The PDK used here is ASAP7 with modified .lib files: the timing, capacitance and power values were changed, while the .lef, .gds and wire RC files are unchanged. All results below are for the modified .lib, and differ from what the original PDK gives.

File: src/rtl/lc3_pkg.sv
// Shared definitions for the LC-3 memory-cycle sequencer and related blocks.
// Holds the sequencer state encoding, the default privileged and I/O address
// boundaries, and the encodings for the access region and the fault cause.
package lc3_pkg;

  // Sequencer states, 3-bit encoding
  localparam logic [2:0] ST_IDLE   = 3'd0;
  localparam logic [2:0] ST_CHK    = 3'd1;
  localparam logic [2:0] ST_ACCESS = 3'd2;
  localparam logic [2:0] ST_DONE   = 3'd3;
  localparam logic [2:0] ST_FAULT  = 3'd4;

  // Address map defaults: 0..SYS_TOP is system-only, IO_BASE..top is I/O
  localparam logic [15:0] SYS_TOP_DEF = 16'h2FFF;
  localparam logic [15:0] IO_BASE_DEF = 16'hFE00;

  // Region selected for the current access
  localparam logic REGION_MEM = 1'b0;
  localparam logic REGION_IO  = 1'b1;

  // Why the sequencer ended up in FAULT
  localparam logic CAUSE_ACV = 1'b0;
  localparam logic CAUSE_TO  = 1'b1;

endpackage

File: src/rtl/lc3_acv_chk.sv
// Combinational privilege / region decode for LC-3 accesses.
// Ports:
//   addr      in  access address
//   priv      in  1 = user mode (PSR[15])
//   violation out user-mode access to the system area or the I/O region
//   io_sel    out address lies in the I/O region
module lc3_acv_chk
  import lc3_pkg::*;
#(
  parameter int              ADDR_W  = 16,
  parameter logic [ADDR_W-1:0] SYS_TOP = SYS_TOP_DEF,
  parameter logic [ADDR_W-1:0] IO_BASE = IO_BASE_DEF
) (
  input  logic [ADDR_W-1:0] addr,
  input  logic              priv,
  output logic              violation,
  output logic              io_sel
);

  logic sys_area;

  always_comb begin
    sys_area  = (addr <= SYS_TOP);
    io_sel    = (addr >= IO_BASE);
    violation = priv & (sys_area | io_sel);
  end

endmodule

File: src/rtl/lc3_mem_seq.sv
// LC-3 memory-cycle sequencer. Takes one read/write request at a time from
// the control FSM, checks privilege, routes the access to memory or the I/O
// region, inserts memory wait states, guards the access with a timeout and
// returns a one-cycle ready / acv / err completion pulse.
// Ports:
//   clk, rst_n          clock, asynchronous active-low reset
//   req, we, priv       request strobe (sampled in IDLE), write, user mode
//   addr, wdata         access address and write data
//   cfg_wait            memory wait states, latched with req
//   rdata               read data, valid while ready=1
//   ready, acv, err     completion / access-violation / timeout pulses
//   mem_cs, mem_we      memory select and write enable (mem_we shared by I/O)
//   mem_addr, mem_wdata bus address and write data (shared by I/O)
//   mem_rdata, mem_ack  memory read data and acknowledge
//   io_cs               I/O select
//   io_rdata, io_ack    I/O read data and acknowledge
module lc3_mem_seq
  import lc3_pkg::*;
#(
  parameter int                ADDR_W  = 16,
  parameter int                DATA_W  = 16,
  parameter int                WAIT_W  = 4,
  parameter int                TO_W    = 8,
  parameter logic [ADDR_W-1:0] SYS_TOP = SYS_TOP_DEF,
  parameter logic [ADDR_W-1:0] IO_BASE = IO_BASE_DEF
) (
  input  logic              clk,
  input  logic              rst_n,
  input  logic              req,
  input  logic              we,
  input  logic              priv,
  input  logic [ADDR_W-1:0] addr,
  input  logic [DATA_W-1:0] wdata,
  input  logic [WAIT_W-1:0] cfg_wait,
  output logic [DATA_W-1:0] rdata,
  output logic              ready,
  output logic              acv,
  output logic              err,
  output logic              mem_cs,
  output logic              mem_we,
  output logic [ADDR_W-1:0] mem_addr,
  output logic [DATA_W-1:0] mem_wdata,
  input  logic [DATA_W-1:0] mem_rdata,
  input  logic              mem_ack,
  output logic              io_cs,
  input  logic [DATA_W-1:0] io_rdata,
  input  logic              io_ack
);

  // Timeout fires when the counter would step onto all-ones, i.e. after
  // 2^TO_W-1 ACCESS cycles without an honoured ack.
  localparam logic [TO_W-1:0] TO_ONES = '1;
  localparam logic [TO_W-1:0] TO_LAST = TO_ONES - TO_W'(1);

  logic [2:0]        state_q, state_d;
  logic              we_q, we_d;
  logic              priv_q, priv_d;
  logic [ADDR_W-1:0] addr_q, addr_d;
  logic [DATA_W-1:0] wdata_q, wdata_d;
  logic [DATA_W-1:0] rdata_q, rdata_d;
  logic [WAIT_W-1:0] wcnt_q, wcnt_d;
  logic [TO_W-1:0]   tocnt_q, tocnt_d;
  logic              io_q, io_d;
  logic              cause_q, cause_d;

  logic              viol;
  logic              io_sel;
  logic              ack_ok;

  lc3_acv_chk #(
    .ADDR_W  (ADDR_W),
    .SYS_TOP (SYS_TOP),
    .IO_BASE (IO_BASE)
  ) u_acv_chk (
    .addr      (addr_q),
    .priv      (priv_q),
    .violation (viol),
    .io_sel    (io_sel)
  );

  // State and latched-request registers
  always_ff @(posedge clk or negedge rst_n) begin
    if (!rst_n) begin
      state_q <= ST_IDLE;
      we_q    <= 1'b0;
      priv_q  <= 1'b0;
      addr_q  <= '0;
      wdata_q <= '0;
      rdata_q <= '0;
      wcnt_q  <= '0;
      tocnt_q <= '0;
      io_q    <= REGION_MEM;
      cause_q <= CAUSE_ACV;
    end else begin
      state_q <= state_d;
      we_q    <= we_d;
      priv_q  <= priv_d;
      addr_q  <= addr_d;
      wdata_q <= wdata_d;
      rdata_q <= rdata_d;
      wcnt_q  <= wcnt_d;
      tocnt_q <= tocnt_d;
      io_q    <= io_d;
      cause_q <= cause_d;
    end
  end

  // Next-state and datapath update
  always_comb begin
    state_d = state_q;
    we_d    = we_q;
    priv_d  = priv_q;
    addr_d  = addr_q;
    wdata_d = wdata_q;
    rdata_d = rdata_q;
    wcnt_d  = wcnt_q;
    tocnt_d = tocnt_q;
    io_d    = io_q;
    cause_d = cause_q;
    ack_ok  = 1'b0;

    case (state_q)
      ST_IDLE: begin
        if (req) begin
          we_d    = we;
          priv_d  = priv;
          addr_d  = addr;
          wdata_d = wdata;
          wcnt_d  = cfg_wait;
          io_d    = REGION_MEM;
          cause_d = CAUSE_ACV;
          state_d = ST_CHK;
        end
      end
      ST_CHK: begin
        tocnt_d = '0;
        if (viol) begin
          cause_d = CAUSE_ACV;
          state_d = ST_FAULT;
        end else begin
          io_d    = io_sel;
          state_d = ST_ACCESS;
        end
      end
      ST_ACCESS: begin
        // I/O ignores wait states; memory ack counts only once waits expire
        if (io_q == REGION_IO) begin
          ack_ok = io_ack;
        end else begin
          ack_ok = mem_ack && (wcnt_q == '0);
          if (wcnt_q != '0) begin
            wcnt_d = wcnt_q - WAIT_W'(1);
          end
        end
        tocnt_d = tocnt_q + TO_W'(1);
        // An ack in the same cycle as the timeout takes priority
        if (ack_ok) begin
          if (!we_q) begin
            rdata_d = (io_q == REGION_IO) ? io_rdata : mem_rdata;
          end
          state_d = ST_DONE;
        end else if (tocnt_q == TO_LAST) begin
          cause_d = CAUSE_TO;
          state_d = ST_FAULT;
        end
      end
      ST_DONE:  state_d = ST_IDLE;
      ST_FAULT: state_d = ST_IDLE;
      default:  state_d = ST_IDLE;
    endcase
  end

  // Outputs decoded from registered state
  always_comb begin
    mem_cs    = (state_q == ST_ACCESS) && (io_q == REGION_MEM);
    io_cs     = (state_q == ST_ACCESS) && (io_q == REGION_IO);
    mem_we    = (state_q == ST_ACCESS) && we_q;
    mem_addr  = addr_q;
    mem_wdata = wdata_q;
    rdata     = rdata_q;
    ready     = (state_q == ST_DONE);
    acv       = (state_q == ST_FAULT) && (cause_q == CAUSE_ACV);
    err       = (state_q == ST_FAULT) && (cause_q == CAUSE_TO);
  end

endmodule

File: config.mk
export PLATFORM = asap7
export DESIGN_NAME = lc3_mem_seq
export DESIGN_NICKNAME = d
export VERILOG_FILES = /design/src/rtl/lc3_pkg.sv /design/src/rtl/lc3_acv_chk.sv /design/src/rtl/lc3_mem_seq.sv
export SDC_FILE = /design/constraint.sdc
export NUM_CORES = 1
export LEC_CHECK = 0
export ABC_AREA = 1
export BUFFER_PORTS_ARGS = -buffer_cell BUFx4_ASAP7_75t_R
export CAP_MARGIN = 10
export CELL_PAD_IN_SITES_DETAIL_PLACEMENT = 0
export CELL_PAD_IN_SITES_GLOBAL_PLACEMENT = 1
export CORE_MARGIN = 0.75
export CORE_UTILIZATION = 42
export CORNER = WC
export DETAILED_ROUTE_END_ITERATION = 16
export GPL_TIMING_DRIVEN = 0
export PLACE_DENSITY_LB_ADDON = 0.2
export SLEW_MARGIN = 5
export SYNTH_ARGS = -nofsm -noshare
export SYNTH_HDL_FRONTEND = slang
export SYNTH_HIERARCHICAL = 1
export SYNTH_MINIMUM_KEEP_SIZE = 0
export SYNTH_SLANG_ARGS = --single-unit
export WC_NLDM_LIB_FILES = /design/modified/asap7sc7p5t_AO_RVT_SS_nldm_211120.lib /design/modified/asap7sc7p5t_INVBUF_RVT_SS_nldm_220122.lib /design/modified/asap7sc7p5t_OA_RVT_SS_nldm_211120.lib /design/modified/asap7sc7p5t_SIMPLE_RVT_SS_nldm_211120.lib /design/modified/asap7sc7p5t_SEQ_RVT_SS_nldm_220123.lib
File: constraint.sdc
# times in ps, capacitances in fF
create_clock -name clk -period 440 [get_ports clk]
set_input_delay 88 -clock clk [delete_from_list [all_inputs] [get_ports clk]]
set_output_delay 88 -clock clk [all_outputs]
set_load 0.5 [all_outputs]
File: asap7_excerpts/config.mk
# From asap7/config.mk (excerpt)
# The design's config.mk overrides what is set with ?=.
export DONT_USE_CELLS          = *x1p*_ASAP7* *xp*_ASAP7*
export DONT_USE_CELLS          += SDF* ICG*
export MIN_ROUTING_LAYER       ?= M2
export MIN_CLK_ROUTING_LAYER   ?= M4
export MAX_ROUTING_LAYER       ?= M7
File: asap7_excerpts/tech.lef
# From asap7/lef/asap7_tech_1x_201209.lef (excerpt)
LAYER M2
  TYPE ROUTING ;
  DIRECTION HORIZONTAL ;
  WIDTH 0.018 ;
  PITCH 0.045 0.036 ;
END M2
LAYER M3
  TYPE ROUTING ;
  DIRECTION VERTICAL ;
  PITCH 0.036 ;
  WIDTH 0.018 ;
END M3
LAYER M4
  TYPE ROUTING ;
  DIRECTION HORIZONTAL ;
  PITCH 0.048 ;
  WIDTH 0.024 ;
END M4
LAYER M5
  TYPE ROUTING ;
  DIRECTION VERTICAL ;
  PITCH 0.048 ;
  WIDTH 0.024 ;
END M5
LAYER M6
  TYPE ROUTING ;
  DIRECTION HORIZONTAL ;
  PITCH 0.064 ;
  WIDTH 0.032 ;
END M6
LAYER M7
  TYPE ROUTING ;
  DIRECTION VERTICAL ;
  PITCH 0.064 ;
  WIDTH 0.032 ;
  TYPE ROUTING ;
  DIRECTION VERTICAL ;
END M7
# From asap7/lef/asap7sc7p5t_28_R_1x_220121a.lef (excerpt)
SITE asap7sc7p5t
  CLASS CORE ;
  SIZE 0.054 BY 0.270 ;
END asap7sc7p5t
File: asap7_excerpts/setRC.tcl
# From asap7/setRC.tcl (excerpt)
# Resistance in kohm and capacitance in fF, per um of wire. Final timing uses extracted values instead.
set_layer_rc -layer M2 -resistance 4.62311E-02 -capacitance 1.84542E-01
set_layer_rc -layer M3 -resistance 3.63251E-02 -capacitance 1.53955E-01
set_layer_rc -layer M4 -resistance 2.03083E-02 -capacitance 1.89434E-01
set_layer_rc -layer M5 -resistance 1.93005E-02 -capacitance 1.71593E-01
set_layer_rc -layer M6 -resistance 1.18619E-02 -capacitance 1.76146E-01
set_layer_rc -layer M7 -resistance 1.25311E-02 -capacitance 1.47030E-01
set_wire_rc -signal -resistance 3.23151E-02 -capacitance 1.73323E-01
set_wire_rc -clock -resistance 5.13971E-02 -capacitance 1.44549E-01
File: asap7_excerpts/modified/cells.lib
/* modified .lib (not the original values) */
/* Excerpt of the modified library that the flow read. Cells: for some kinds of gate, the type with
   the most total area after synthesis (run 1). It also covers part of the worst setup path after
   synthesis (run 1). Some of that path's arcs have their delay table, with only the index points
   near the path's slews and loads. Of an arc's conditions, only those that set its delay on the
   path are kept. Further tables are examples, with their first few index points only. All files
   have the units and conditions of the first. Other cells, attributes and tables are omitted. */
/* /design/modified/asap7sc7p5t_AO_RVT_SS_nldm_211120.lib (modified) */
library (asap7sc7p5t_AO_RVT_SS_nldm_211120) {
  delay_model : table_lookup;
  capacitive_load_unit (1,ff);
  leakage_power_unit : "1pW";
  time_unit : "1ps";
  voltage_unit : "1V";
  nom_voltage : 0.63;
  lu_table_template (delay_template_7x7_x1) {
    variable_1 : input_net_transition;
    variable_2 : total_output_net_capacitance;
  }
  power_lut_template (power_template_7x7_x1) {
    variable_1 : input_transition_time;
    variable_2 : total_output_net_capacitance;
  }
  cell (AO21x1_ASAP7_75t_R) {
    area : 0.08748;
    leakage_power () {
      value : 1946.6;
    }
    pin (Y) {
      direction : output;
      function : "(A1 * A2) + (B)";
      timing () {
        related_pin : "A1";
        timing_sense : positive_unate;
        timing_type : combinational;
        cell_rise (delay_template_7x7_x1) {
          index_1 ("5, 10, 20");
          index_2 ("0.72, 1.44, 2.88");
          values ( \
            "29.6818, 35.9979, 47.6346", \
            "31.2007, 37.5205, 49.1555", \
            "34.1385, 40.417, 52.0559" \
          );
        }
      }
      internal_power () {
        related_pin : "B";
        when : "(!A1 * !A2)";
        rise_power (power_template_7x7_x1) {
          index_1 ("5, 10, 20");
          index_2 ("0.72, 1.44");
          values ( \
            "0.11642, 0.120239", \
            "0.113048, 0.117015", \
            "0.106847, 0.110357" \
          );
        }
      }
    }
    pin (A1) {
      direction : input;
      capacitance : 0.643132;
    }
    pin (A2) {
      direction : input;
      capacitance : 0.660315;
    }
    pin (B) {
      direction : input;
      capacitance : 0.661426;
    }
  }
}
/* /design/modified/asap7sc7p5t_INVBUF_RVT_SS_nldm_220122.lib (modified) */
library (asap7sc7p5t_INVBUF_RVT_SS_nldm_211120) {
  lu_table_template (delay_template_7x7_x1) {
    variable_1 : input_net_transition;
    variable_2 : total_output_net_capacitance;
  }
  cell (BUFx12f_ASAP7_75t_R) {
    area : 0.26244;
    leakage_power () {
      value : 15049.5;
    }
    pin (Y) {
      direction : output;
      function : "A";
      timing () {
        related_pin : "A";
        timing_sense : positive_unate;
        timing_type : combinational;
        cell_fall (delay_template_7x7_x1) {
          index_1 ("20, 40, 80");
          index_2 ("11.52, 23.04");
          values ( \
            "40.6751, 47.9296", \
            "49.3324, 56.633", \
            "62.024, 69.679" \
          );
        }
      }
    }
    pin (A) {
      direction : input;
      capacitance : 2.78501;
    }
  }
  cell (INVx1_ASAP7_75t_R) {
    area : 0.04374;
    leakage_power () {
      value : 997.093;
    }
    pin (Y) {
      direction : output;
      function : "!A";
      timing () {
        related_pin : "A";
        timing_sense : negative_unate;
        timing_type : combinational;
        cell_rise (delay_template_7x7_x1) {
          index_1 ("5, 10");
          index_2 ("0.72, 1.44, 2.88");
          values ( \
            "12.0226, 17.6942, 28.8932", \
            "14.1637, 19.8744, 31.0862" \
          );
        }
      }
    }
    pin (A) {
      direction : input;
      capacitance : 0.601917;
    }
  }
}
/* /design/modified/asap7sc7p5t_OA_RVT_SS_nldm_211120.lib (modified) */
library (asap7sc7p5t_OA_RVT_SS_nldm_211120) {
  lu_table_template (delay_template_7x7_x1) {
    variable_1 : input_net_transition;
    variable_2 : total_output_net_capacitance;
  }
  cell (OAI21x1_ASAP7_75t_R) {
    area : 0.11664;
    leakage_power () {
      value : 2023.76;
    }
    pin (Y) {
      direction : output;
      function : "(!A1 * !A2) + (!B)";
      timing () {
        related_pin : "B";
        timing_sense : negative_unate;
        timing_type : combinational;
        when : "(!A1 * A2)";
        cell_rise (delay_template_7x7_x1) {
          index_1 ("10, 20");
          index_2 ("0.72, 1.44");
          values ( \
            "10.5022, 13.0665", \
            "13.7834, 16.9034" \
          );
        }
      }
    }
    pin (A1) {
      direction : input;
      capacitance : 1.37784;
    }
    pin (A2) {
      direction : input;
      capacitance : 1.17165;
    }
    pin (B) {
      direction : input;
      capacitance : 1.56453;
    }
  }
}
/* /design/modified/asap7sc7p5t_SIMPLE_RVT_SS_nldm_211120.lib (modified) */
library (asap7sc7p5t_SIMPLE_RVT_SS_nldm_211120) {
  lu_table_template (delay_template_7x7_x1) {
    variable_1 : input_net_transition;
    variable_2 : total_output_net_capacitance;
  }
  power_lut_template (power_template_7x7_x1) {
    variable_1 : input_transition_time;
    variable_2 : total_output_net_capacitance;
  }
  cell (AND2x2_ASAP7_75t_R) {
    area : 0.08748;
    leakage_power () {
      value : 2326.21;
    }
    pin (Y) {
      direction : output;
      function : "(A * B)";
      timing () {
        related_pin : "A";
        timing_sense : positive_unate;
        timing_type : combinational;
        cell_rise (delay_template_7x7_x1) {
          index_1 ("5, 10, 20");
          index_2 ("1.44, 2.88, 5.76");
          values ( \
            "37.1144, 44.5562, 57.6636", \
            "38.9847, 46.4229, 59.5394", \
            "42.4206, 49.8355, 62.948" \
          );
        }
      }
    }
    pin (A) {
      direction : input;
      capacitance : 0.55937;
    }
    pin (B) {
      direction : input;
      capacitance : 0.612985;
    }
  }
  cell (NAND2x2_ASAP7_75t_R) {
    area : 0.1458;
    leakage_power () {
      value : 2345.76;
    }
    pin (Y) {
      direction : output;
      function : "(!A) + (!B)";
      timing () {
        related_pin : "B";
        timing_sense : negative_unate;
        timing_type : combinational;
        cell_rise (delay_template_7x7_x1) {
          index_1 ("10, 20, 40");
          index_2 ("5.76, 11.52");
          values ( \
            "27.7096, 45.7943", \
            "31.1328, 49.2628", \
            "38.3003, 56.3278" \
          );
        }
      }
    }
    pin (A) {
      direction : input;
      capacitance : 1.73748;
    }
    pin (B) {
      direction : input;
      capacitance : 1.85362;
    }
  }
  cell (NOR2x1_ASAP7_75t_R) {
    area : 0.08748;
    leakage_power () {
      value : 1149.65;
    }
    pin (Y) {
      direction : output;
      function : "(!A * !B)";
      internal_power () {
        related_pin : "B";
        rise_power (power_template_7x7_x1) {
          index_1 ("5, 10, 20");
          index_2 ("0.72, 1.44");
          values ( \
            "0.205922, 0.208919", \
            "0.200401, 0.203996", \
            "0.195947, 0.198872" \
          );
        }
      }
    }
    pin (A) {
      direction : input;
      capacitance : 1.14705;
    }
    pin (B) {
      direction : input;
      capacitance : 1.1659;
    }
  }
  cell (NOR3x2_ASAP7_75t_R) {
    area : 0.2916;
    pin (Y) {
      direction : output;
      function : "(!A * !B * !C)";
      timing () {
        related_pin : "C";
        timing_sense : negative_unate;
        timing_type : combinational;
        cell_fall (delay_template_7x7_x1) {
          index_1 ("20, 40, 80");
          index_2 ("1.44, 2.88, 5.76");
          values ( \
            "18.0746, 21.3584, 27.6954", \
            "24.4339, 27.9065, 34.3329", \
            "33.9061, 38.6254, 46.6232" \
          );
        }
      }
    }
    pin (A) {
      direction : input;
      capacitance : 3.0542;
    }
    pin (B) {
      direction : input;
      capacitance : 2.97288;
    }
    pin (C) {
      direction : input;
      capacitance : 2.73306;
    }
  }
  cell (OR3x1_ASAP7_75t_R) {
    area : 0.08748;
    leakage_power () {
      value : 1706.47;
    }
    pin (Y) {
      direction : output;
      function : "(A) + (B) + (C)";
      timing () {
        related_pin : "A";
        timing_sense : positive_unate;
        timing_type : combinational;
        cell_rise (delay_template_7x7_x1) {
          index_1 ("5, 10, 20");
          index_2 ("0.72, 1.44");
          values ( \
            "27.1436, 34.0201", \
            "29.6044, 36.5146", \
            "34.5117, 41.3853" \
          );
        }
      }
    }
    pin (A) {
      direction : input;
      capacitance : 0.669998;
    }
    pin (B) {
      direction : input;
      capacitance : 0.623302;
    }
    pin (C) {
      direction : input;
      capacitance : 0.623937;
    }
  }
  cell (TIEHIx1_ASAP7_75t_R) {
    area : 0.04374;
    leakage_power () {
      value : 1.42194;
    }
    pin (H) {
      direction : output;
      function : "1";
    }
  }
  cell (XOR2x2_ASAP7_75t_R) {
    area : 0.16038;
    leakage_power () {
      value : 3357.36;
    }
    pin (Y) {
      direction : output;
      function : "(A * !B) + (!A * B)";
      timing () {
        related_pin : "A";
        timing_sense : positive_unate;
        timing_type : combinational;
        when : "!B";
        cell_rise (delay_template_7x7_x1) {
          index_1 ("5, 10");
          index_2 ("1.44, 2.88");
          values ( \
            "23.9735, 28.4046", \
            "25.0306, 29.4522" \
          );
        }
      }
    }
    pin (A) {
      direction : input;
      capacitance : 0.931981;
    }
    pin (B) {
      direction : input;
      capacitance : 0.991272;
    }
  }
}
/* /design/modified/asap7sc7p5t_SEQ_RVT_SS_nldm_220123.lib (modified) */
library (asap7sc7p5t_SEQ_RVT_SS_nldm_220123) {
  lu_table_template (delay_template_7x7) {
    variable_1 : input_net_transition;
    variable_2 : total_output_net_capacitance;
  }
  power_lut_template (passive_power_template_7x1) {
    variable_1 : input_transition_time;
  }
  cell (DFFASRHQNx1_ASAP7_75t_R) {
    area : 0.37908;
    leakage_power () {
      value : 4244.65;
    }
    pin (QN) {
      direction : output;
      function : "IQN";
      timing () {
        related_pin : "CLK";
        timing_sense : non_unate;
        timing_type : rising_edge;
        cell_fall (delay_template_7x7) {
          index_1 ("5, 10, 20");
          index_2 ("2.88, 5.76");
          values ( \
            "82.0763, 98.3108", \
            "83.5425, 99.7659", \
            "86.4521, 102.683" \
          );
        }
      }
    }
    pin (CLK) {
      direction : input;
      capacitance : 0.48606;
      internal_power () {
        when : "(!D * !RESETN * !SETN * !QN)";
        rise_power (passive_power_template_7x1) {
          index_1 ("5, 10");
          values ( \
            "0.275948, 0.273905" \
          );
        }
      }
    }
    pin (D) {
      direction : input;
      capacitance : 0.591148;
    }
    pin (RESETN) {
      direction : input;
      capacitance : 0.788508;
    }
    pin (SETN) {
      direction : input;
      capacitance : 1.14958;
    }
    ff (IQN,IQNN) {
      clear : "!SETN";
      clocked_on : "CLK";
      next_state : "!D";
      preset : "!RESETN";
    }
  }
}
(results with the modified .lib)
Word-level counts from Yosys, hierarchy flattened
Cells that the tools add are included.

word-level totals
  bits in registers = 67
  input bits = 75
  output and inout port bits = 54

operators by class
  $add $sub $neg = 2
  magnitude comparators = 2
  eq/ne operators = 13
  multiplexer cells = 20
  bitwise gates (word level) = 5
  reductions and logical operators = 19

operators with widths
  kind                    count
  $ge A16 B16 Y1 const B  1
  $le A16 B14 Y1 const B  1
  $mux W16                1
  $pmux W8 S2             1
  $mux W3                 4
  $mux W4                 3
  $ne A2 B2 Y1 const B    6
  $pmux W3 S3             1
  $add A8 B1 Y8 const B   1
  $eq A8 B8 Y1 const B    1
  $pmux W4 S2             1
  $mux W1                 7
  $eq A3 B2 Y1 const B    2
  $logic_and A1 B1 Y1     6
  $reduce_and A3 Y1       2
  $reduce_bool A2 Y1      3
  $reduce_and A5 Y1       1
  $logic_not A4 Y1        1
  $reduce_and A2 Y1       2
  $reduce_and A4 Y1       1
  $reduce_bool A4 Y1      1
  $sub A4 B1 Y4 const B   1
  $eq A3 B1 Y1 const B    1
  $eq A3 B3 Y1 const B    1
  other kinds (9)         11

Depth between registers and ports, before layout
Gate-level depths: netlist (run 1).

  word-level depth = 6
  gate-level depth with buffers = 10

Modules after synthesis
The synthesis (run 1) kept the hierarchy.

by module, submodules not included
  module       times used  cells an instance  area an instance (sq um)  seq. area each (sq um)
  lc3_mem_seq  1           377                54.558                    25.398
  lc3_acv_chk  1           12                 1.094                     0.000

Least setup slack after synthesis (run 1)
No wires, ideal clock.

  path kind = flip-flop to flip-flop
  from = reg io_q
  to = reg rdata_q[10], in the netlist rdata[10]
  arrival time = 378.4 ps
  required time = 409.5 ps
  slack = 31.1 ps
  stages on the path, launching flop included = 10
  path buffers = 2
  path through = DFFASRHQNx1 > BUFx12f > NAND2x2 > NOR3x2 > NOR2x2 > NOR2x2 > NAND2x2 > BUFx12f > NAND2x2 > OAI21x1

on the way
  longest elaborated chain between the ends = 3
  elaborated cells on any way between the ends = 4

RTL lines
  what                                RTL line            source
  start: declaration                  lc3_mem_seq.sv:63   logic io_q, io_d;
  start signal: assignment            lc3_mem_seq.sv:103  io_q <= io_d;
  $mux W1                             lc3_mem_seq.sv:147  if (io_q == REGION_IO) begin
  $mux W1                             lc3_mem_seq.sv:122  case (state_q)
  $reduce_and A3 Y1 (no source line)  n/a
  end signal: assignment              lc3_mem_seq.sv:100  rdata_q <= rdata_d;
  end: declaration                    lc3_mem_seq.sv:60   logic [DATA_W-1:0] rdata_q, rdata_d;

Several ways; a longest one is shown, not always the timed one. The select of a mux whose other input is x is not followed.
A chain may end at the register's enable or synchronous reset.

Worst setup path after layout (run 1)
  from = reg state_q[2]
  to = out err

on the way
  longest elaborated chain between the ends = 2

RTL lines
  what                      RTL line            source
  start: declaration        lc3_mem_seq.sv:55   logic [2:0] state_q, state_d;
  start signal: assignment  lc3_mem_seq.sv:95   state_q <= state_d;
  $eq A3 B3 Y1              lc3_mem_seq.sv:183  err = (state_q == ST_FAULT) && (cause_q == CAUSE_TO);
  $logic_and A1 B1 Y1       lc3_mem_seq.sv:183
  end: declaration          lc3_mem_seq.sv:38   output logic err,

No other way between the ends.

Cells and area after synthesis (run 1), for the excerpt's cell types
cells by type
  library cell      count  area (sq um)
  DFFASRHQNx1       67     25.398
  NOR2x1            61     5.336
  AO21x1            40     3.499
  NAND2x2           22     3.208
  OAI21x1           23     2.683
  INVx1             61     2.668
  AND2x2            18     1.575
  XOR2x2            5      0.802
  BUFx12f           3      0.787
  NOR3x2            1      0.292
  OR3x1             1      0.087
  TIEHIx1           1      0.044
  other types (20)  86     9.273
  all cells         389    55.652

Worst setup path after synthesis (run 1), arc by arc
No wires, ideal clock.

start of the path
  path kind = flip-flop to flip-flop
  launch clock arrival = 0.0 ps

arc by arc
  library cell  arc        edge in and out  input transition (ps)  fanout  load capacitance (fF)  arc delay (ps)
  DFFASRHQNx1   CLK -> QN  rise -> fall     0.0                    2       3.94                   86.6
  BUFx12f       A -> Y     fall -> fall     55.3                   10      12.20                  54.6
  NAND2x2       A -> Y     fall -> rise     25.0                   1       2.63                   25.2
  NOR3x2        C -> Y     rise -> fall     30.3                   1       2.35                   23.5
  NOR2x2        B -> Y     fall -> rise     25.2                   4       5.55                   27.0
  NOR2x2        B -> Y     rise -> fall     40.5                   3       4.18                   25.3
  NAND2x2       B -> Y     fall -> rise     28.4                   5       8.80                   43.7
  BUFx12f       A -> Y     rise -> rise     76.5                   10      18.54                  62.1
  NAND2x2       B -> Y     rise -> fall     39.4                   1       1.56                   17.6
  OAI21x1       B -> Y     fall -> rise     18.9                   1       0.59                   12.9

end of the path
  arrival time = 378.4 ps
  required time = 409.5 ps
  slack = 31.1 ps

(results with the modified .lib)
==> results of run 1 <==
per-layer routing:
metal  part of all wire  global-route usage  up-vias  routed length (um)
M7                    0                   0        -                   0
M6                    0                   0        0                   0
M5                0.042             0.02511        0                  45
M4                 0.12             0.04762       73                 129
M3                 0.46              0.1564      241                 499
M2                 0.38              0.1808     2138                 409
M1                    -                   -     1592                   -
flip-flops by register name (all words and copies together) (netlist names):
name and cells:
mem_wdata 16, wcnt_q 4, io_q 1, rdata 16, we_q 1, tocnt_q 8
priv_q 1, state_q 3, mem_addr 16, cause_q 1
layout by cell type (no fill, tap or decap), types with 7 or more instances in the layout:
cell type	Yosys	layout
INVx2	4	7
NAND2x1	23	22
NOR2x1	61	58
BUFx2	6	20
DFFASRHQNx1	67	67
AO21x1	40	40
AND2x2	18	18
INVx1	61	58
NAND2x2	22	23
OAI21x1	23	23
BUFx3	2	8
BUFx6f	3	7
AOI21x1	18	18
BUFx12f	3	7
BUFx4	0	131
TIEHIx1	1	67
area by class of cell:
type	instances	area (um^2)	share of cell area
repair buffers	154	15.70	0.1976
clock inverters	2	0.1458	0.001835
well taps	84	2.449	0.03082
multi-input cells	238	25.35	0.3190
flip-flops and latches	67	25.40	0.3196
clock buffers	14	1.910	0.02403
plain buffers	15	2.347	0.02954
tie cells	67	2.931	0.03687
inverters	68	3.237	0.04073
worst paths after layout:
path | startpoint | endpoint | slack, ps | cells after the start
max | state_q[2] | err | -40 | 4
min | rst_n | mem_wdata[8] | 23 | 2
max reg2reg | io_q | rdata[10] | -3 | 9
min reg2reg | tocnt_q[6] | tocnt_q[6] | 84 | 1
max in group asynchronous | rst_n | rdata[0] | 300 | 3
min in group clk | wdata[13] | mem_wdata[13] | 25 | 2
power groups by stage:
stage | clock network, mW | registers, mW | logic (mW)
after detailed placement | 0 | 0.334 | 0.486
after global placement | 0 | 0.334 | 0.481
after floorplan | 0 | 0.329 | 0.338
after global routing | 0.141 | 0.332 | 0.549
after CTS | 0.136 | 0.328 | 0.518
final | 0.135 | 0.328 | 0.523
logic make-up after synthesis:
family	count (synthesis)	share of synthesized area
other	1	0.0007860
xor gates and xnor gates	8	0.02305
and+or+nand+nor	136	0.2491
AOI/OAI and AO/OA	94	0.1792
DFF	67	0.4564
buffers and inverters	83	0.09143
stage by stage:
stage | instance area, um^2 | hold slack, ps | total power [mW] | std cells | utilization
2_1_floorplan | 58.54 | 65.68 | 0.6672 | 455 | -
3_3_place_gp | 74.05 | 78.93 | 0.8150 | 667 | 0.5677
3_5_place_dp | 74.58 | 82.35 | 0.8209 | 669 | 0.5718
4_1_cts | 78.41 | 22.11 | 0.9819 | 698 | 0.6012
5_1_grt | 79.48 | 16.89 | 1.022 | 709 | 0.6093
6_report | 79.48 | 23.24 | 0.9856 | 709 | 0.6093
timing repair:
item | in CTS | in global routing
endpoints found under the hold margin | 16 | 0
setup buffers | 12 | 9
gates cloned | 0 | 2
pin swaps | 10 | 2
hold buffers | 1 | 0
endpoints found under the setup margin | 6 | 30
gates resized for setup | 30 | 6
==> flow_metrics.env, run 1 <==
export IMPL_status="complete, but fails checks"
export IMPL_violations="setup timing"
export IMPL_drt_iter0_markers=76
export IMPL_synth_avg_cell_area_um2=0.1431
export IMPL_io_pins=129
export IMPL_pwr_share_comb=0.531
export IMPL_yosys_area_top_type="DFFASRHQNx1"
export IMPL_nFillCells=738
export IMPL_swShare=0.3445
export IMPL_cts_tree="built"
export IMPL_worst_setup_path_type="flop to output pin"
export IMPL_num_rows=42
export IMPL_first_global_vias=4008
export IMPL_area_growth_synth_to_final_pct=42.81
export IMPL_min_path_type="input port to asynchronous set/reset pin"
export IMPL_htreeDepth=3
export IMPL_p_seq_frac=0.332
export IMPL_cts_buffer_depth=2
export IMPL_grt_total_usage=0.08294
export IMPL_ys_ff_latch=67
export IMPL_synth_top_flop_cell="DFFASRHQNx1"
export IMPL_cap_violations=0
export IMPL_die_w_um=13.01
export IMPL_vdd_drop_max_mv=3.943
export IMPL_dieArea_um2=169.3
export IMPL_yosysWarnings=33
export IMPL_numCtsBuffers=9
export IMPL_p_int_uw=644.9
export IMPL_dp_slack_ps=-46.87
export IMPL_report_final_slew_viol_count=0
export IMPL_drtPass1Iterations=2
export IMPL_p_switching_uw=339.5
export IMPL_finalSetupViolCount=9
export IMPL_fmax_ghz=2.082
export IMPL_cpMaxStageDelayCell="DFFASRHQNx1"
export IMPL_wirelength_um=1083
export IMPL_hold_viol=0
export IMPL_fin_tns_setup_ps=-191.3
export IMPL_rsz0062_at_grt="true"
export IMPL_p_per_area_nw_per_um2=12400
export IMPL_dp_hpwl_um=850.7
export IMPL_cpPeakStageDelay_ps=91
export IMPL_fin_nets=695
export IMPL_cp_required_ps=352
export IMPL_synthArstFlopShare=1.000
export IMPL_grt_max_degree=28
export IMPL_initial_core_util=0.4267
export IMPL_crit_arrival_ps=392
export IMPL_clk_pin_slew_ps=46
export IMPL_clock_latency_ps=121
export IMPL_cp_max_fo=3
export IMPL_yosys_top_cells_area="DFFASRHQNx1 46%, NOR2x1 9.6%, AO21x1 6.3%"
export IMPL_post_drt_via_cell_ratio=5.704
export IMPL_cp_buffers_inverters=3
export IMPL_yosysSeqAreaShare=0.4564
export IMPL_syn_area_um2=55.65
export IMPL_grt_pass1_wl_um=1780
export IMPL_port_buffers=128
export IMPL_max_slew_margin=0.6559
export IMPL_core_area_um2=130.4
export IMPL_power_leakage_nw=1105
export IMPL_period_share=1.092
export IMPL_clkPwrFrac=0.137
export IMPL_cp_top_family="buffers and inverters"
export IMPL_synth_most_common_cell="DFFASRHQNx1"
export IMPL_min_period_ps=480.4
export IMPL_yosysTopAreaCellShare=0.4564
export IMPL_diodes=0
export IMPL_vias=4044
export IMPL_cts_sinks=67
export IMPL_setup_ws_ps=-40.40
export IMPL_ant_nets=0
export IMPL_drc=0
export IMPL_netlist_top_cells_count="67 x DFFASRHQNx1, 61 x INVx1, 61 x NOR2x1"
export IMPL_syn_inst=389
export IMPL_finClkSkew_ps=8.474
export IMPL_end_kind="output pin"
export IMPL_place_congestion=0.5434
export IMPL_path_cells="BUFx3, INVx2, AND4x1, BUFx4f"
export IMPL_final_layout_size_suffix_gt1_frac=0.4112
export IMPL_overflow=0
export IMPL_startpoint_type="flop"
export IMPL_die_h_um=13.01
export IMPL_avgRoutedWirePerCell_um=1.528
export IMPL_ctsRootBufferMaster="BUFx4"
export IMPL_worst_pin_slew_ps=110.1
export IMPL_yosysUniqueCellTypes=32
No activity file was read; power rests on OpenSTA's default activity.
==> inputs of run 2 (changes only) <==
- CELL_PAD_IN_SITES_DETAIL_PLACEMENT: 0 -> not set
- CELL_PAD_IN_SITES_GLOBAL_PLACEMENT: 1 -> not set
- CORE_UTILIZATION: 42 -> 57
- GPL_ROUTABILITY_DRIVEN: not set -> 0
- clock period: 440 -> 600 ps (I/O delays scaled with it)
(results with the modified .lib)
==> run 2 against run 1 <==
- the run now ends clean
- sequential power shrank 26%
- die area is 23% lower
- flip-flop and latch count unchanged
- highest routed layer unchanged
==> flow_metrics.env, run 2 (synthesized netlist as in run 1, its figures left out) <==
export IMPL_cts_resized=0
export IMPL_end_kind="output pin"
export IMPL_grt_pass1_wl_um=1737
export IMPL_cpMaxStageDelayCell="DFFASRHQNx1"
export IMPL_p_per_area_nw_per_um2=8763
export IMPL_status="complete, no violations"
export IMPL_cts_sinks=67
export IMPL_worst_setup_path_type="flop to output pin"
export IMPL_first_global_vias=4087
export IMPL_post_drt_via_cell_ratio=5.873
export IMPL_htreeDepth=3
export IMPL_ant_nets=0
export IMPL_worst_pin_slew_ps=110.5
export IMPL_drtPass1Iterations=3
export IMPL_min_path_type="input port to asynchronous set/reset pin"
export IMPL_postCtsSetupBuffers=0
export IMPL_area_growth_synth_to_final_pct=35.39
export IMPL_r2r_start="state_q[0]"
export IMPL_overflow=0
export IMPL_cp_buffers_inverters=2
export IMPL_rsz0062_at_grt="false"
export IMPL_max_slew_margin=0.6548
export IMPL_final_cell_mix="128 x BUFx4, 67 x DFFASRHQNx1, 67 x TIEHIx1, 62 x INVx1, 61 x NOR2x1"
export IMPL_rr_endpoint="rdata[15]"
export IMPL_fmax_ghz=1.722
export IMPL_cap_violations=0
export IMPL_diodes=0
export IMPL_drc=0
export IMPL_cts_buffer_depth=2
export IMPL_initial_core_util=0.5826
export IMPL_fin_tns_setup_ps=0
export IMPL_layout_commonest_cell="BUFx4"
export IMPL_finalSetupViolCount=0
export IMPL_core_area_um2=95.53
export IMPL_cp_required_ps=480
export IMPL_startpoint_type="flop"
export IMPL_vias=3935
export IMPL_dp_hpwl_um=863.9
export IMPL_numCtsBuffers=9
export IMPL_setup_ws_ps=19.30
export IMPL_finClkSkew_ps=13.87
export IMPL_grt_max_degree=27
export IMPL_p_switching_uw=237.2
export IMPL_clock_latency_ps=130
export IMPL_rr_worst_depth=8
export IMPL_wirelength_um=1042
export IMPL_io_pins=129
export IMPL_num_rows=36
export IMPL_cp_max_fo=15
export IMPL_die_w_um=11.38
export IMPL_dp_slack_ps=81.59
export IMPL_period_share=0.9678
export IMPL_avgRoutedWirePerCell_um=1.555
export IMPL_report_final_slew_viol_count=0
export IMPL_dieArea_um2=129.5
export IMPL_die_h_um=11.38
export IMPL_vdd_drop_max_mv=4.017
export IMPL_min_period_ps=580.7
export IMPL_cp_depth=5
export IMPL_ctsRootBufferMaster="BUFx2"
export IMPL_power_leakage_nw=986.5
export IMPL_final_layout_size_suffix_gt1_frac=0.3712
export IMPL_clkPwrFrac=0.097
export IMPL_swShare=0.3592
export IMPL_pwr_share_comb=0.536
export IMPL_crit_arrival_ps=461
export IMPL_p_int_uw=422.1
export IMPL_drt_iter0_markers=69
export IMPL_cp_top_family="buffers and inverters"
export IMPL_rrSetupSlack_ps=130
export IMPL_port_buffers=128
export IMPL_grt_total_usage=0.1050
export IMPL_clk_pin_slew_ps=68
export IMPL_p_seq_frac=0.367
export IMPL_path_cells="NAND2x2, NOR2x2, INVx4, NOR2x1, BUFx4"
export IMPL_hold_viol=0
export IMPL_cts_tree="built"
export IMPL_fin_nets=670
export IMPL_cpPeakStageDelay_ps=110
==> run 2: metrics by stage <==
stage               area, um^2  utilization  total power [mW]  std cells  hold slack (ps)
global route             75.35       0.7888            0.6844        670            31.12
CTS                      75.35       0.7888            0.6633        670            5.425
detailed placement       74.23       0.7770            0.6025        657            80.65
floorplan                58.54            -            0.4894        455            76.98
finish                   75.35       0.7888            0.6603        670            38.93
global placement         73.70       0.7715            0.5955        655            80.60
==> run 2: worst reg2reg max path: cells and delay by family (launching register included) <==
kind / cells / stage delay [ps]
and+or+nand+nor: 5 / 195
buffers and inverters: 2 / 125
DFF: 1 / 110
AOI/OAI and AO/OA: 1 / 14
==> run 2: cell type report <==
type,count,area [um^2]
flip-flops and latches,67,25.40
multi-input cells,238,25.12
fillers,485,20.18
repair buffers,131,13.66
inverters,68,3.135
tie cells,67,2.931
well taps,72,2.100
plain buffers,13,1.808
clock buffers,11,1.006
clock inverters,3,0.1895
==> run 2: layer usage <==
layer | part of all wire | GRT usage | vias up | wire length (um)
M1 | - | - | 1540 | -
M2 | 0.32 | 0.2082 | 2084 | 337
M3 | 0.50 | 0.2192 | 238 | 525
M4 | 0.12 | 0.05209 | 73 | 125
M5 | 0.052 | 0.03515 | 0 | 54
M6 | 0 | 0 | 0 | 0
M7 | 0 | 0 | - | 0
==> run 2: how the worst max path moves through the flow <==
stage,startpoint,to,slack (ps)
final,state_q[0],io_cs,19
after global placement,state_q[0],io_cs,87
after floorplan,state_q[0],io_cs,172
after detailed placement,state_q[0],io_cs,82
after CTS,io_q,io_cs,5
after global routing,state_q[0],io_cs,2
==> run 2: power groups by stage <==
| stage | clock network [mW] | registers [mW] | logic, mW |
|---|---|---|---|
| after floorplan | 0 | 0.242 | 0.248 |
| after global placement | 0 | 0.245 | 0.351 |
| after detailed placement | 0 | 0.246 | 0.357 |
| after CTS | 0.0645 | 0.242 | 0.357 |
| after global routing | 0.0681 | 0.245 | 0.371 |
| final | 0.0641 | 0.242 | 0.354 |
==> run 2: what timing repair did <==
action	CTS	global route
hold buffers	0	1
gates cloned	0	0
endpoints found under the setup margin	2	1
endpoints found under the hold margin	0	2
==> inputs of run 3 (changes only) <==
- ABC_AREA: 1 -> not set
- CORE_UTILIZATION: 57 -> 56
- SETUP_SLACK_MARGIN: not set -> 5.0
(results with the modified .lib)
==> run 3 against run 2 <==
- sequential power grew 3%
- largest power group unchanged
- fmax increased by 1.4%
- worst hold slack lost 6.6 ps
- cell area fell by 5.4%
==> flow_metrics.env, run 3 <==
export IMPL_status="complete, no violations"
export IMPL_fmax_ghz=1.746
export IMPL_cpPeakStageDelay_ps=95
export IMPL_cp_max_fo=10
export IMPL_netlist_top_cells_count="78 x INVx1, 67 x DFFASRHQNx1, 39 x AO21x1"
export IMPL_cp_top_family="buffers and inverters"
export IMPL_die_h_um=11.08
export IMPL_yosys_top_cells_area="DFFASRHQNx1 49%, AO21x1 6.6%, INVx1 6.6%"
export IMPL_drc=0
export IMPL_synth_top_flop_cell="DFFASRHQNx1"
export IMPL_clk_pin_slew_ps=75
export IMPL_nFillCells=446
export IMPL_final_layout_size_suffix_gt1_frac=0.3565
export IMPL_post_drt_via_cell_ratio=6.278
export IMPL_path_cells="INVx1, BUFx5, AND3x1, BUFx4"
export IMPL_end_kind="output pin"
export IMPL_cp_required_ps=480
export IMPL_grt_pass1_wl_um=1791
export IMPL_ctsRootBufferMaster="BUFx2"
export IMPL_first_global_vias=4068
export IMPL_area_growth_synth_to_final_pct=38.68
export IMPL_rsz0062_at_grt="false"
export IMPL_htreeDepth=3
export IMPL_synthArstFlopShare=1.000
export IMPL_report_final_slew_viol_count=0
export IMPL_port_buffers=128
export IMPL_avgRoutedWirePerCell_um=1.673
export IMPL_drtPass1Iterations=4
export IMPL_die_w_um=11.08
export IMPL_core_area_um2=90.32
export IMPL_min_path_type="input port to asynchronous set/reset pin"
export IMPL_cap_violations=0
export IMPL_yosysTopAreaCellShare=0.4940
export IMPL_num_rows=35
export IMPL_max_slew_margin=0.5151
export IMPL_initial_core_util=0.5692
export IMPL_drt_iter0_markers=122
export IMPL_synth_most_common_cell="INVx1"
export IMPL_power_leakage_nw=883.1
export IMPL_yosys_area_top_type="DFFASRHQNx1"
export IMPL_hold_viol=0
export IMPL_vias=4049
export IMPL_ys_ff_latch=67
export IMPL_min_period_ps=572.6
export IMPL_dieArea_um2=122.8
export IMPL_overflow=0
export IMPL_layout_commonest_cell="BUFx4"
export IMPL_cp_buffers_inverters=3
export IMPL_fin_nets=645
export IMPL_syn_area_um2=51.41
export IMPL_cts_buffer_depth=2
export IMPL_grt_total_usage=0.1122
export IMPL_synth_avg_cell_area_um2=0.1420
export IMPL_worst_setup_path_type="flop to output pin"
export IMPL_finalSetupViolCount=0
export IMPL_grt_max_degree=29
export IMPL_hold_worst_slack_ps=32.36
export IMPL_period_share=0.9543
export IMPL_cts_sinks=67
export IMPL_ant_nets=0
export IMPL_yosysUniqueCellTypes=37
export IMPL_io_pins=129
export IMPL_cts_tree="built"
export IMPL_startpoint_type="flop"
export IMPL_diodes=0
export IMPL_finClkSkew_ps=14.75
export IMPL_yosysWarnings=33
export IMPL_vdd_drop_max_mv=3.163
export IMPL_dp_slack_ps=99.89
export IMPL_clock_latency_ps=134
export IMPL_cpMaxStageDelayCell="DFFASRHQNx1"
export IMPL_final_cell_mix="128 x BUFx4, 79 x INVx1, 67 x DFFASRHQNx1, 67 x TIEHIx1, 39 x AO21x1"
export IMPL_setup_ws_ps=27.41
export IMPL_worst_pin_slew_ps=155.2
export IMPL_p_per_area_nw_per_um2=8990
export IMPL_yosysSeqAreaShare=0.4940
export IMPL_fin_tns_setup_ps=0
export IMPL_crit_arrival_ps=453
export IMPL_dp_hpwl_um=863.7
export IMPL_wirelength_um=1079
export IMPL_syn_inst=362
export IMPL_numCtsBuffers=9
-- run 3: changes by cell type in the layout (fill, tap and decap cells not counted), sizes merged, moves of 9 or more --
cell	delta
AOI22	+15
OA211	+21
AOI21	-14
OAI21	-17
AND2	-13
AND3	+9
INV	+14
NAND2	-24
NOR2	-27
-- run 3: what timing repair did --
action / CTS / global route
pin swaps: 1 / 0
gates resized for setup: 2 / 1
setup buffers: 1 / 1
endpoints found under the setup margin: 2 / 4
hold buffers: 0 / 1
hold endpoints to repair: 0 / 12
-- run 3: per-stage QoR --
step	cells	power, mW	utilization	area, um^2
after detailed placement	628	0.5785	0.7742	69.93
final	645	0.6409	0.7893	71.30
after global routing	645	0.6613	0.7893	71.30
after global placement	626	0.5719	0.7684	69.40
after floorplan	428	0.4653	-	54.30
after CTS	645	0.6406	0.7890	71.27
-- run 3: logic make-up after synthesis --
group / Yosys count / share of synthesized area
xor+xnor: 2 / 0.006239
buf+inv: 97 / 0.1035
other cells: 1 / 0.0008508
simple gates: 96 / 0.1775
compound gates: 99 / 0.2178
flops: 67 / 0.4940
-- run 3: worst paths after layout --
path	slack (ps)	cells after the start	to	startpoint
setup / recovery	27	4	mem_cs	state_q[1]
hold / removal	32	2	tocnt_q[4]	rst_n
setup reg to reg	107	4	cause_q	tocnt_q[5]
hold reg to reg	72	1	rdata[11]	rdata[11]
max in group asynchronous	445	3	mem_wdata[7]	rst_n
min in group clk	36	2	mem_wdata[5]	wdata[5]
-- run 3: report_power, final --
group / internal, mW / switching (mW) / total (mW)
clock: 0.0205 / 0.0426 / 0.0632
combinational: 0.194 / 0.133 / 0.328
sequential: 0.208 / 0.0419 / 0.250
total: 0.423 / 0.217 / 0.641
-- run 3: layout make-up --
cell class / count / area (um^2) / area share
tie: 67 / 2.931 / 0.04110
timing repair buffer: 133 / 13.81 / 0.1937
inverter: 78 / 3.412 / 0.04785
clock inverter: 7 / 0.5395 / 0.007566
multi-input combinational: 197 / 20.70 / 0.2904
buffer: 17 / 1.808 / 0.02536
sequential: 67 / 25.40 / 0.3562
clock buffer: 9 / 0.6561 / 0.009202
tap: 70 / 2.041 / 0.02863
-- run 3: metal layers --
metal / global-route usage / wire length [um]
M7: 0 / 0
M6: 0 / 0
M5: 0.04511 / 56
M4: 0.05457 / 149
M3: 0.2229 / 536
M2: 0.2313 / 336
